`config.mk`:
```
export PLATFORM = ihp-sg13g2
export DESIGN_NAME = dmem_arbiter
export DESIGN_NICKNAME = d
export VERILOG_FILES = /design/src/rtl/dmem_arb_pkg.sv /design/src/rtl/dmem_arb_starve_ctr.sv /design/src/rtl/dmem_arbiter.sv
export SDC_FILE = /design/constraint.sdc
export NUM_CORES = 1
export LEC_CHECK = 0
export ABC_AREA = 1
export BUFFER_PORTS_ARGS = -buffer_cell sg13g2_buf_4
export CAP_MARGIN = 20
export CORE_UTILIZATION = 42
export CTS_BUF_LIST = sg13g2_buf_8
export CTS_CLUSTER_SIZE = 6
export DETAILED_ROUTE_END_ITERATION = 8
export PLACE_DENSITY = 0.89
export SLEW_MARGIN = 20
export SYNTH_ARGS = -nofsm -noshare
export SYNTH_HDL_FRONTEND = slang
export SYNTH_SLANG_ARGS = --single-unit
```
`constraint.sdc`:
```
create_clock -name clk -period 3.2 [get_ports clk]
set_input_delay 0.96 -clock clk [delete_from_list [all_inputs] [get_ports clk]]
set_output_delay 0.96 -clock clk [all_outputs]
set_load 0.02 [all_outputs]
```
`src/rtl/dmem_arb_pkg.sv`:
```
// dmem_arb_pkg: shared types and constants for the data-memory arbiter.
//   arb_state_t  - two-state handshake FSM encoding
//   mem_req_t    - one memory access (write enable, address, write data),
//                  used for both requesters and for the muxed DataMem port
//   STARVE_CNT_W - width of the debug starvation counter (STARVE_MAX <= 15)
package dmem_arb_pkg;

  localparam int ARB_ADDR_W   = 32;
  localparam int ARB_DATA_W   = 32;
  localparam int STARVE_CNT_W = 4;

  typedef enum logic {
    ARB_IDLE = 1'b0,
    ARB_ACK  = 1'b1
  } arb_state_t;

  typedef struct packed {
    logic                  we;
    logic [ARB_ADDR_W-1:0] addr;
    logic [ARB_DATA_W-1:0] wdata;
  } mem_req_t;

endpackage

```
`src/rtl/dmem_arb_starve_ctr.sv`:
```
// dmem_arb_starve_ctr: saturating up-counter with clear and hold.
// Counts consecutive cycles the debug requester has been passed over.
//   clk, rst_n - clock, asynchronous active-low reset
//   inc        - advance by one (ignored once the count reaches MAX)
//   clr        - return to zero; wins over inc
//   cnt        - current count
//   at_max     - count equals MAX, debug must be forced through
module dmem_arb_starve_ctr
  import dmem_arb_pkg::*;
#(
  parameter int MAX = 4
) (
  input  logic                    clk,
  input  logic                    rst_n,
  input  logic                    inc,
  input  logic                    clr,
  output logic [STARVE_CNT_W-1:0] cnt,
  output logic                    at_max
);

  logic [STARVE_CNT_W-1:0] cnt_q, cnt_d;

  assign at_max = (cnt_q == STARVE_CNT_W'(MAX));
  assign cnt    = cnt_q;

  // NOTE: the default assignment first keeps every path driven, so no latch
  // is inferred; with neither inc nor clr the counter simply holds.
  always_comb begin
    cnt_d = cnt_q;
    if (clr) begin
      cnt_d = '0;
    end else if (inc && !at_max) begin
      cnt_d = cnt_q + STARVE_CNT_W'(1);
    end
  end

  // NOTE: state flops use non-blocking assignments so every flop samples the
  // pre-edge values computed in always_comb, independent of block ordering.
  always_ff @(posedge clk or negedge rst_n) begin
    if (!rst_n) cnt_q <= '0;
    else        cnt_q <= cnt_d;
  end

endmodule

```
`src/rtl/dmem_arbiter.sv`:
```
// dmem_arbiter: shares the single DataMem port between the single-cycle core
// and a debug/IO requester (switches, UART loader).
//   Core side : cpu_valid/cpu_we/cpu_addr/cpu_wdata in, cpu_rdata (straight
//               from mem_rdata) and cpu_stall out. A stalled core replays the
//               same access next cycle.
//   Debug side: dbg_req/dbg_we/dbg_addr/dbg_wdata in (held until ack),
//               dbg_ack one-cycle pulse, dbg_rdata registered read data.
//   Memory    : mem_we/mem_addr/mem_wdata out, mem_rdata in (combinational).
//   Perf      : perf_stall_cnt (stall cycles), perf_dbg_cnt (debug acks).
// Build option: define DMEM_ARB_PERF_EN to build the perf counters; otherwise
// the perf ports are tied to zero and no counter flops exist.
// Debug normally waits for a core idle cycle, but after STARVE_MAX consecutive
// losing cycles it is forced through and the core is stalled for one cycle.
module dmem_arbiter
  import dmem_arb_pkg::*;
#(
  parameter int ADDR_W     = ARB_ADDR_W,
  parameter int DATA_W     = ARB_DATA_W,
  parameter int STARVE_MAX = 4
) (
  input  logic              clk,
  input  logic              rst_n,
  input  logic              cpu_valid,
  input  logic              cpu_we,
  input  logic [ADDR_W-1:0] cpu_addr,
  input  logic [DATA_W-1:0] cpu_wdata,
  output logic [DATA_W-1:0] cpu_rdata,
  output logic              cpu_stall,
  input  logic              dbg_req,
  input  logic              dbg_we,
  input  logic [ADDR_W-1:0] dbg_addr,
  input  logic [DATA_W-1:0] dbg_wdata,
  output logic              dbg_ack,
  output logic [DATA_W-1:0] dbg_rdata,
  output logic              mem_we,
  output logic [ADDR_W-1:0] mem_addr,
  output logic [DATA_W-1:0] mem_wdata,
  input  logic [DATA_W-1:0] mem_rdata,
  output logic [31:0]       perf_stall_cnt,
  output logic [15:0]       perf_dbg_cnt
);

  arb_state_t              state_q, state_d;
  logic [DATA_W-1:0]       dbg_rdata_q, dbg_rdata_d;
  logic                    is_idle;
  logic                    gnt_dbg;
  logic                    starve_inc, starve_clr, starve_at_max;
  logic [STARVE_CNT_W-1:0] starve_cnt;
  mem_req_t                cpu_mreq, dbg_mreq, mem_mreq;

  assign is_idle = (state_q == ARB_IDLE);

  // Debug is only eligible in IDLE, so a request still high during its own
  // ack cycle cannot be granted twice.
  assign gnt_dbg   = is_idle & dbg_req & (~cpu_valid | starve_at_max);
  assign cpu_stall = gnt_dbg & cpu_valid;

  // Starvation tracking only moves in IDLE; ACK holds the count.
  assign starve_inc = is_idle & dbg_req & ~gnt_dbg;
  assign starve_clr = is_idle & (gnt_dbg | ~dbg_req);

  dmem_arb_starve_ctr #(
    .MAX (STARVE_MAX)
  ) u_starve_ctr (
    .clk    (clk),
    .rst_n  (rst_n),
    .inc    (starve_inc),
    .clr    (starve_clr),
    .cnt    (starve_cnt),
    .at_max (starve_at_max)
  );

  // A CPU that loses arbitration never drives mem_we; its store is replayed.
  assign cpu_mreq = '{we: cpu_valid & cpu_we, addr: cpu_addr, wdata: cpu_wdata};
  assign dbg_mreq = '{we: dbg_we, addr: dbg_addr, wdata: dbg_wdata};
  assign mem_mreq = gnt_dbg ? dbg_mreq : cpu_mreq;

  assign mem_we    = mem_mreq.we;
  assign mem_addr  = mem_mreq.addr;
  assign mem_wdata = mem_mreq.wdata;
  assign cpu_rdata = mem_rdata;

  always_comb begin
    state_d     = state_q;
    dbg_rdata_d = dbg_rdata_q;
    unique case (state_q)
      ARB_IDLE: begin
        if (gnt_dbg) begin
          // Captured on writes too: the requester sees the pre-write word.
          dbg_rdata_d = mem_rdata;
          state_d     = ARB_ACK;
        end
      end
      ARB_ACK:  state_d = ARB_IDLE;
      default:  state_d = ARB_IDLE;
    endcase
  end

  // NOTE: dbg_rdata is a single register (not a memory), so it is reset with
  // the FSM; a reset mid-handshake discards the pending ack and its data.
  always_ff @(posedge clk or negedge rst_n) begin
    if (!rst_n) begin
      state_q     <= ARB_IDLE;
      dbg_rdata_q <= '0;
    end else begin
      state_q     <= state_d;
      dbg_rdata_q <= dbg_rdata_d;
    end
  end

  assign dbg_ack   = (state_q == ARB_ACK);
  assign dbg_rdata = dbg_rdata_q;

`ifdef DMEM_ARB_PERF_EN
  logic [31:0] perf_stall_q, perf_stall_d;
  logic [15:0] perf_dbg_q, perf_dbg_d;

  // Both counters wrap naturally at their width.
  always_comb begin
    perf_stall_d = perf_stall_q + 32'(cpu_stall);
    perf_dbg_d   = perf_dbg_q + 16'(dbg_ack);
  end

  always_ff @(posedge clk or negedge rst_n) begin
    if (!rst_n) begin
      perf_stall_q <= '0;
      perf_dbg_q   <= '0;
    end else begin
      perf_stall_q <= perf_stall_d;
      perf_dbg_q   <= perf_dbg_d;
    end
  end

  assign perf_stall_cnt = perf_stall_q;
  assign perf_dbg_cnt   = perf_dbg_q;
`else
  assign perf_stall_cnt = '0;
  assign perf_dbg_cnt   = '0;
`endif

endmodule
```
==> flow_metrics.env, run 1 <==
export IMPL_critical_path_max_fanout=8
export IMPL_synth_avg_cell_area_um2=11.40
export IMPL_grt_antenna_before_repair=0
export IMPL_grt_remaining_overflow=0
export IMPL_synth_area_um2=5322
export IMPL_max_fanout_violation_count=0
export IMPL_cp_slowest_cell="sg13g2_buf_2"
export IMPL_drive_above_1_share_pct=42.18
export IMPL_critical_path_class="in2out"
export IMPL_clock_tree_root_cell="sg13g2_buf_8"
export IMPL_route_detailed_wl_per_inst_um=28.81
export IMPL_share_of_power_burned_in_the_clock_network_pct=19.9
export IMPL_clk_latency_ns=0.17
export IMPL_place_detailed_instances=749
export IMPL_cap_violations=0
export IMPL_setup_viols_final=0
export IMPL_reg2regPathDepth=10
export IMPL_yosysUniqueCellTypes=20
export IMPL_wl_um=21920
export IMPL_grt_total_usage_pct=13.27
export IMPL_ys_dominant_reg_cell="sg13g2_dfrbpq_1"
export IMPL_cts_resized=0
export IMPL_fin_setup_tns_ns=0
export IMPL_drtIter0Drc=262
export IMPL_worst_hold_path_type="reg2reg"
export IMPL_crit_chain="buf_4, nor2b_1, buf_2, buf_1, buf_1, nand3_1, nand2_1, buf_4"
export IMPL_numCtsBuffers=9
export IMPL_fp_dieW_um=147.6
export IMPL_final_hold_viols=0
export IMPL_die_area_um2=21780
export IMPL_power_sequential_fraction_pct=44.2
export IMPL_synthMostInstantiatedCell="sg13g2_nand2_1"
export IMPL_start_util_pct=43.41
export IMPL_switching_share_pct=27.33
export IMPL_num_vias=3881
export IMPL_max_clock_freq_mhz=339.6
export IMPL_unrepaired_setup_endpoints_after_global_routing="no"
export IMPL_grt_first_pass_wirelength_um=31370
export IMPL_yosys_area_top_type_share_pct=34.06
export IMPL_place_congestion=0.6523
export IMPL_layout_min_cycle_time_ns=2.944
export IMPL_yosysSeqAreaShare_pct=34.06
export IMPL_core_region_area_um2=12260
export IMPL_boundaryPins=345
export IMPL_numClockSinks=37
export IMPL_critPathMaxStageDelay_ns=0.17
export IMPL_drc_violations_left=0
export IMPL_vdd_drop_max_v=0.003374
export IMPL_power_net_switching_w=0.0004593
export IMPL_cp_arrival_ns=1.98
export IMPL_post_synth_top_area_cell="sg13g2_dfrbpq_1"
export IMPL_tritoncts="done"
export IMPL_sequential_cell_area_um2=1813
export IMPL_insertedDiodeCount=0
export IMPL_critical_path_startpoint_type="input port"
export IMPL_grt_max_degree=9
export IMPL_internal_power_w=0.001221
export IMPL_ys_seq_elements=37
export IMPL_share_comb_of_total_power_pct=35.8
export IMPL_worst_hold_path_num_cells=2
export IMPL_detail_route_vias_per_cell=5.100
export IMPL_p_leak_nw=267.3
export IMPL_power_density_nw_per_um2=174.8
export IMPL_end_kind="output pin"
export IMPL_timing_critical_path_required_ns=2.24
export IMPL_area_taken_by_multi_input_logic_gates_um2=2527
export IMPL_slew_limit_headroom_pct=90.96
export IMPL_ctsLongestPathBuffers=2
export IMPL_dieHeight_um=147.6
export IMPL_detail_route_first_pass_iterations=4
export IMPL_detail_route_antenna_nets=0
export IMPL_clkSlewWorstSetupHoldPaths_ns=0.02
export IMPL_cts_hold_fix_buffers=0
export IMPL_grt_pass1_vias=3902
export IMPL_post_cts_setup_buffer_count=0
export IMPL_run_status="completed"
export IMPL_synth_yosys_warnings=1
export IMPL_netlist_top_cells_area="sg13g2_dfrbpq_1, sg13g2_nand2_1, sg13g2_nand3_1, sg13g2_buf_1, sg13g2_buf_2"
export IMPL_final_max_slew_viol_count=0
export IMPL_number_of_nets_in_the_final_layout=926
export IMPL_place_hpwl_um=19440
export IMPL_finish_cell_count_without_fillers=761
export IMPL_taps=0
export IMPL_fin_crit_sh_pct=92.01
export IMPL_timing_clock_skew_ns=0.001790
export IMPL_cts_htree_levels=3
export IMPL_placementRows=29
export IMPL_synth_to_final_area_change_pct=80.67
export IMPL_commonest_cells_post_synth="sg13g2_nand2_1, sg13g2_nand3_1, sg13g2_buf_1, sg13g2_dfrbpq_1, sg13g2_buf_2"
export IMPL_final_layout_fill_cell_count=525
export IMPL_numPortBuffers=296
export IMPL_mapped_cells=467
export IMPL_worst_pin_slew_ns=0.2266
-- final timing paths --
kind	to	slack [ns]	startpoint
min in group asynchronous	dbg_rdata[25]	0.99	rst_n
max in group asynchronous	dbg_rdata[12]	1.47	rst_n
setup / recovery	mem_wdata[18]	0.26	dbg_req
setup reg to reg	dbg_rdata[0]	1.67	u_starve_ctr.cnt[0]
hold reg to reg	dbg_rdata[8]	0.29	dbg_rdata[8]
hold / removal	dbg_rdata[8]	0.29	dbg_rdata[8]
-- critical path: cells and delay by family --
kind,cells,cell delay (ns)
buffers and inverters,5,0.67
AND/OR/NAND/NOR,3,0.35
-- area by class of cell --
| type | instances | area share [%] |
|---|---|---|
| timing repair buffer | 348 | 48.67 |
| multi-input combinational | 313 | 26.29 |
| sequential | 37 | 18.85 |
| tie | 48 | 3.623 |
| clock buffer | 9 | 2.208 |
| inverter | 3 | 0.1887 |
| clock inverter | 3 | 0.1698 |
-- layout by cell type (no fill, tap or decap), types with 3 or more instances in the layout --
master	count
sg13g2_nand2_2	11
sg13g2_tielo	48
sg13g2_buf_2	3
sg13g2_inv_1	5
sg13g2_buf_1	49
sg13g2_buf_8	9
sg13g2_dfrbpq_1	37
sg13g2_nor2_1	5
sg13g2_nor2b_1	4
sg13g2_nand2_1	188
sg13g2_buf_4	296
sg13g2_nand3_1	97
-- power by group through the flow --
stage,clock (W),combinational (W),sequential (W)
after floorplan,0,0.000225,0.000778
final,0.000335,0.000602,0.000743
after CTS,0.000336,0.000601,0.000743
after detailed placement,0,0.000596,0.000746
after global routing,0.000356,0.000641,0.000749
after global placement,0,0.000583,0.000744
-- logic make-up after synthesis --
| group | synth area share, % |
|---|---|
| AO/OA/AOI/OAI | 0.1705 |
| XOR/XNOR | 0.8183 |
| other | 0.1364 |
| flip-flops | 34.06 |
| AND/OR/NAND/NOR | 46.51 |
| buffers and inverters | 18.31 |
-- registers in the layout, summed over array words and instances (netlist names) --
signal            flops
dbg_ack               1
u_starve_ctr.cnt      4
dbg_rdata            32
-- routing by layer --
layer	GRT usage [%]	wire length, um	vias up
Metal5	0	0	-
Metal4	0	567	0
Metal3	21.50	10140	111
Metal2	32.85	11210	1804
Metal1	-	-	1966
-- metrics by stage --
step           worst slack [ns]  hold slack, ns  total power, W  instance area, um^2  utilization (%)
3_5_place_dp             0.2765          0.2827        0.001342                 9386            76.56
5_1_grt                  0.1585          0.3016        0.001746                 9615            78.42
6_report                 0.2557          0.2886        0.001681                 9615            78.42
3_3_place_gp             0.3030          0.2779        0.001326                 9386            76.56
2_1_floorplan            0.6530          0.3140        0.001003                 5663                -
4_1_cts                  0.2719          0.2912        0.001680                 9615            78.42
No activity file was read; power rests on OpenSTA's default activity.
==> inputs of run 2 (changes only) <==
- GPL_ROUTABILITY_DRIVEN: unset -> 0
- clock period: 3.2 -> 3.62 ns (I/O delays scaled with it)
==> run 2 against run 1 <==
Register-to-register slack improved by 0.41 ns. Design area rose by 0.13%. Critical endpoint is now mem_wdata[19]. Highest routed layer unchanged. Critical path type unchanged. Global-route usage fell by 0.42 points. First-iteration DRC count fell by 33%.
==> flow_metrics.env, run 2 (synthesis gave the netlist of run 1 again) <==
export IMPL_run_status="completed"
export IMPL_detail_route_vias_per_cell=4.923
export IMPL_layout_min_cycle_time_ns=3.280
export IMPL_slew_limit_headroom_pct=90.89
export IMPL_cts_resized=0
export IMPL_clkSlewWorstSetupHoldPaths_ns=0.03
export IMPL_power_sequential_fraction_pct=44.3
export IMPL_start_util_pct=43.41
export IMPL_setup_viols_final=0
export IMPL_dr_max_layer_used="Metal4"
export IMPL_insertedDiodeCount=0
export IMPL_grt_remaining_overflow=0
export IMPL_layout_cells_most_common="sg13g2_buf_4"
export IMPL_clk_latency_ns=0.17
export IMPL_drtIter0Drc=176
export IMPL_numClockSinks=37
export IMPL_power_net_switching_w=0.0003993
export IMPL_grt_total_usage_pct=12.84
export IMPL_metal4WireLength_um=494
export IMPL_internal_power_w=0.001079
export IMPL_drc_violations_left=0
export IMPL_cp_arrival_ns=2.19
export IMPL_critical_path_class="in2out"
export IMPL_switching_share_pct=26.99
export IMPL_power_density_nw_per_um2=153.6
export IMPL_drive_above_1_share_pct=41.94
export IMPL_numCtsBuffers=9
export IMPL_whs_ns=0.2875
export IMPL_grt_max_degree=9
export IMPL_taps=0
export IMPL_cts_htree_levels=3
export IMPL_cap_violations=0
export IMPL_layout_cells_most_common_list="sg13g2_buf_4, sg13g2_nand2_1, sg13g2_nand3_1, sg13g2_buf_1, sg13g2_tielo"
export IMPL_worst_hold_path_type="reg2reg"
export IMPL_largest_register_ff_count=32
export IMPL_critical_path_max_fanout=8
export IMPL_synth_to_final_area_change_pct=80.91
export IMPL_p_leak_nw=265.1
export IMPL_detail_route_wirelength_metal2_um=10770
export IMPL_number_of_nets_in_the_final_layout=928
export IMPL_detail_route_first_pass_iterations=4
export IMPL_fin_setup_tns_ns=0
export IMPL_place_hpwl_um=19270
export IMPL_clock_tree_root_cell="sg13g2_buf_8"
export IMPL_wl_metal3_um=10140
export IMPL_share_comb_of_total_power_pct=35.8
export IMPL_cts_hold_fix_buffers=0
export IMPL_route_detailed_wl_per_inst_um=28.05
export IMPL_numPortBuffers=296
export IMPL_post_cts_setup_buffer_count=0
export IMPL_grt_first_pass_wirelength_um=30450
export IMPL_dieHeight_um=147.6
export IMPL_unrepaired_setup_endpoints_after_global_routing="no"
export IMPL_max_fanout_violation_count=0
export IMPL_core_region_area_um2=12260
export IMPL_critical_path_startpoint_type="input port"
export IMPL_detail_route_antenna_nets=0
export IMPL_timing_critical_path_required_ns=2.53
export IMPL_worst_pin_slew_ns=0.2283
export IMPL_reg2reg_setup_slack_ns=2.08
export IMPL_tritoncts="done"
export IMPL_vdd_drop_max_v=0.006526
export IMPL_fin_crit_sh_pct=90.61
export IMPL_share_of_power_burned_in_the_clock_network_pct=19.9
export IMPL_timing_clock_skew_ns=0.002621
export IMPL_grt_antenna_before_repair=0
export IMPL_wl_um=21400
export IMPL_num_vias=3756
export IMPL_end_kind="output pin"
export IMPL_grt_pass1_vias=3853
export IMPL_fp_dieW_um=147.6
export IMPL_final_max_slew_viol_count=0
export IMPL_placementRows=29
export IMPL_die_area_um2=21780
export IMPL_final_hold_viols=0
export IMPL_boundaryPins=345
export IMPL_max_clock_freq_mhz=304.9
export IMPL_ctsLongestPathBuffers=2
run 2: cell type report:
cell class,count,area [um^2]
clock inverters,3,16.33
clock buffers,9,212.3
flip-flops and latches,37,1813
multi-input cells,313,2527
inverters,3,18.14
tie cells,48,348.4
fillers,538,2633
repair buffers,350,4692
run 2: final timing paths:
path | start | depth (start not counted) | end
worst max-delay path | dbg_req | 8 | mem_wdata[19]
worst min register to register | dbg_rdata[13] | 2 | dbg_rdata[13]
worst min-delay path | dbg_rdata[13] | 2 | dbg_rdata[13]
max in group asynchronous | rst_n | 3 | dbg_rdata[0]
worst max register to register | u_starve_ctr.cnt[0] | 9 | dbg_rdata[5]
min in group asynchronous | rst_n | 2 | dbg_rdata[25]
run 2: power by group through the flow:
stage	Clock, W	Combinational [W]	Sequential, W
after floorplan	0	0.000199	0.000688
after global placement	0	0.000517	0.000657
after detailed placement	0	0.000526	0.000659
after CTS	0.000297	0.000528	0.000656
after global routing	0.000313	0.000564	0.000660
final	0.000294	0.000529	0.000655
run 2: metrics by stage:
stage | std cells | setup WS, ns | cell area [um^2] | total power [W] | util [%]
global placement | 751 | 0.3836 | 9399 | 0.001174 | 76.66
detailed placement | 751 | 0.3373 | 9399 | 0.001185 | 76.66
floorplan | 514 | 0.8210 | 5663 | 0.0008866 | -
global route | 763 | 0.2329 | 9627 | 0.001537 | 78.53
finish | 763 | 0.3399 | 9627 | 0.001479 | 78.53
CTS | 763 | 0.3320 | 9627 | 0.001481 | 78.53
run 2: worst max-delay path, stage by stage:
cell            delay, ns
sg13g2_buf_4         0.07
sg13g2_nor2b_1       0.22
sg13g2_buf_2         0.16
sg13g2_buf_1         0.16
sg13g2_buf_1         0.18
sg13g2_nand3_1       0.15
sg13g2_nand2_1       0.07
sg13g2_buf_4         0.11
run 2: metal layers:
| layer | track usage (%) | vias to the layer above |
|---|---|---|
| Metal1 | - | 1978 |
| Metal4 | 0.06363 | 0 |
| Metal2 | 31.47 | 1695 |
| Metal3 | 21.02 | 83 |
| Metal5 | 0 | - |
==> inputs of run 3 (changes only) <==
- CORE_UTILIZATION: 42 -> 35
- PLACE_DENSITY: 0.89 -> 0.79
- clock period: 3.62 -> 3 ns (I/O delays scaled with it)
==> run 3 against run 2 <==
Sequential share of layout area down 0.071 points. Global-route usage down 2.0 points. Clock skew down 0.00074 ns. Clock power up 22%. Routed wire length down 2.7%. First-iteration DRC count up 5.7%. Design area up 0.38%. Total power up 21%. Critical path depth down 1. Core utilization down 14 points. Die area up 15%. Critical path type unchanged. Largest cell class unchanged. Highest routed layer is now Metal5.
==> flow_metrics.env, run 3 (synthesis gave the netlist of run 1 again) <==
export IMPL_numPortBuffers=296
export IMPL_drtIter0Drc=186
export IMPL_largest_register_ff_count=32
export IMPL_place_hpwl_um=18810
export IMPL_final_max_slew_viol_count=0
export IMPL_p_leak_nw=416.8
export IMPL_cts_resized=0
export IMPL_detail_route_vias_per_cell=4.806
export IMPL_die_area_um2=25060
export IMPL_setup_viols_final=0
export IMPL_worstSetupEndpoint="mem_wdata[11]"
export IMPL_whs_ns=0.2884
export IMPL_num_vias=3686
export IMPL_clkSlewWorstSetupHoldPaths_ns=0.03
export IMPL_taps=0
export IMPL_wl_metal3_um=9972
export IMPL_startpoint="dbg_req"
export IMPL_placementRows=32
export IMPL_reg2regPathDepth=10
export IMPL_run_status="completed"
export IMPL_numClockSinks=37
export IMPL_max_clock_freq_mhz=362.4
export IMPL_metal4WireLength_um=520
export IMPL_layout_cells_most_common="sg13g2_buf_4"
export IMPL_number_of_nets_in_the_final_layout=932
export IMPL_grt_antenna_before_repair=0
export IMPL_synth_to_final_area_change_pct=81.59
export IMPL_timing_critical_path_buf_inv=4
export IMPL_insertedDiodeCount=0
export IMPL_timing_critical_path_required_ns=2.10
export IMPL_worst_pin_slew_ns=0.2172
export IMPL_crit_chain="buf_4, nor2b_1, buf_1, buf_1, nand3_1, nand2_1, buf_4"
export IMPL_layout_cells_most_common_list="sg13g2_buf_4, sg13g2_nand2_1, sg13g2_nand3_1, sg13g2_buf_1, sg13g2_tielo"
export IMPL_timing_clock_skew_ns=0.001885
export IMPL_layout_min_cycle_time_ns=2.759
export IMPL_unrepaired_setup_endpoints_after_global_routing="no"
export IMPL_grt_pass1_vias=3931
export IMPL_power_density_nw_per_um2=184.8
export IMPL_clk_latency_ns=0.17
export IMPL_grt_total_usage_pct=10.85
export IMPL_drc_violations_left=0
export IMPL_cp_arrival_ns=1.86
export IMPL_finalPower_w=0.001785
export IMPL_hp_start="dbg_rdata[31]"
export IMPL_detail_route_first_pass_iterations=4
export IMPL_ctsLongestPathBuffers=2
export IMPL_critical_path_max_fanout=8
export IMPL_worst_hold_path_num_cells=2
export IMPL_fin_crit_sh_pct=91.97
export IMPL_core_region_area_um2=14860
export IMPL_cap_violations=0
export IMPL_cp_slowest_cell="sg13g2_nor2b_1"
export IMPL_numCtsBuffers=9
export IMPL_boundaryPins=345
export IMPL_worst_hold_path_type="reg2reg"
export IMPL_vdd_drop_max_v=0.004663
export IMPL_route_detailed_wl_per_inst_um=27.14
export IMPL_fp_dieW_um=158.3
export IMPL_finish_cell_count_without_fillers=767
export IMPL_post_cts_setup_buffer_count=0
export IMPL_grt_max_degree=9
export IMPL_wl_um=20820
export IMPL_slew_limit_headroom_pct=91.34
export IMPL_max_fanout_violation_count=0
export IMPL_cts_hold_fix_buffers=0
export IMPL_tritoncts="done"
export IMPL_detail_route_wirelength_metal2_um=10320
export IMPL_path_depth=7
export IMPL_fin_setup_tns_ns=0
export IMPL_place_detailed_instances=755
export IMPL_r2r_end="dbg_rdata[29]"
export IMPL_drive_above_1_share_pct=41.85
export IMPL_grt_remaining_overflow=0
export IMPL_detail_route_antenna_nets=0
export IMPL_post_route_util_pct=65.01
export IMPL_path_delay_family="buffers and inverters"
export IMPL_reg2reg_setup_slack_ns=1.45
export IMPL_cts_htree_levels=3
export IMPL_start_util_pct=35.80
export IMPL_critical_path_class="in2out"
export IMPL_critical_path_startpoint_type="input port"
export IMPL_end_kind="output pin"
export IMPL_dieHeight_um=158.3
export IMPL_grt_first_pass_wirelength_um=29510
export IMPL_critPathMaxStageDelay_ns=0.21
export IMPL_crit_reg2reg_launch="u_starve_ctr.cnt[0]"
export IMPL_clock_tree_root_cell="sg13g2_buf_8"
export IMPL_final_hold_viols=0
-- run 3: changes by cell type in the layout (fill, tap and decap cells not counted) --
cell,previous run,this run
sg13g2_buf_1,52,55
sg13g2_buf_4,296,297
-- run 3: worst min-delay path by stage --
stage                           to  slack [ns]
3_5_place_dp         dbg_rdata[20]        0.28
3_3_place_gp         dbg_rdata[11]        0.28
5_1_grt               dbg_rdata[3]        0.31
4_1_cts              dbg_rdata[11]        0.29
6_report             dbg_rdata[31]        0.29
2_1_floorplan  u_starve_ctr.cnt[3]        0.31
-- run 3: cell type report --
| cell class | instances | area, um^2 |
|---|---|---|
| Clock buffer | 9 | 212.3 |
| Clock inverter | 3 | 16.33 |
| Fill cell | 794 | 5200 |
| Inverter | 3 | 18.14 |
| Multi-Input combinational cell | 313 | 2527 |
| Sequential cell | 37 | 1813 |
| Tie cell | 48 | 348.4 |
| Timing Repair Buffer | 354 | 4728 |
-- run 3: where the power goes --
part	switching, W	total (W)	internal, W
sequential	0.0000292	0.000791	0.000762
clock	0.000135	0.000358	0.000223
combinational	0.000316	0.000636	0.000320
total	0.000481	0.00179	0.00130
-- run 3: layer usage --
metal	GRT usage (%)	part of all wire, %
Metal4	0.2749	2.5
Metal3	17.96	48
Metal5	0	0.019
Metal2	26.02	50
-- run 3: worst register-to-register path, delay by kind of cell (launching register included) --
kind / cells / stage delay [ns]
DFF: 1 / 0.21
and+or+nand+nor: 6 / 0.47
buffers and inverters: 4 / 0.75
-- run 3: through the flow --
| stage | area [um^2] | setup slack [ns] |
|---|---|---|
| 6_report | 9663 | 0.2410 |
| 5_1_grt | 9663 | 0.1246 |
| 4_1_cts | 9663 | 0.2269 |
| 3_5_place_dp | 9435 | 0.2303 |
| 3_3_place_gp | 9435 | 0.2551 |
| 2_1_floorplan | 5663 | 0.5730 |
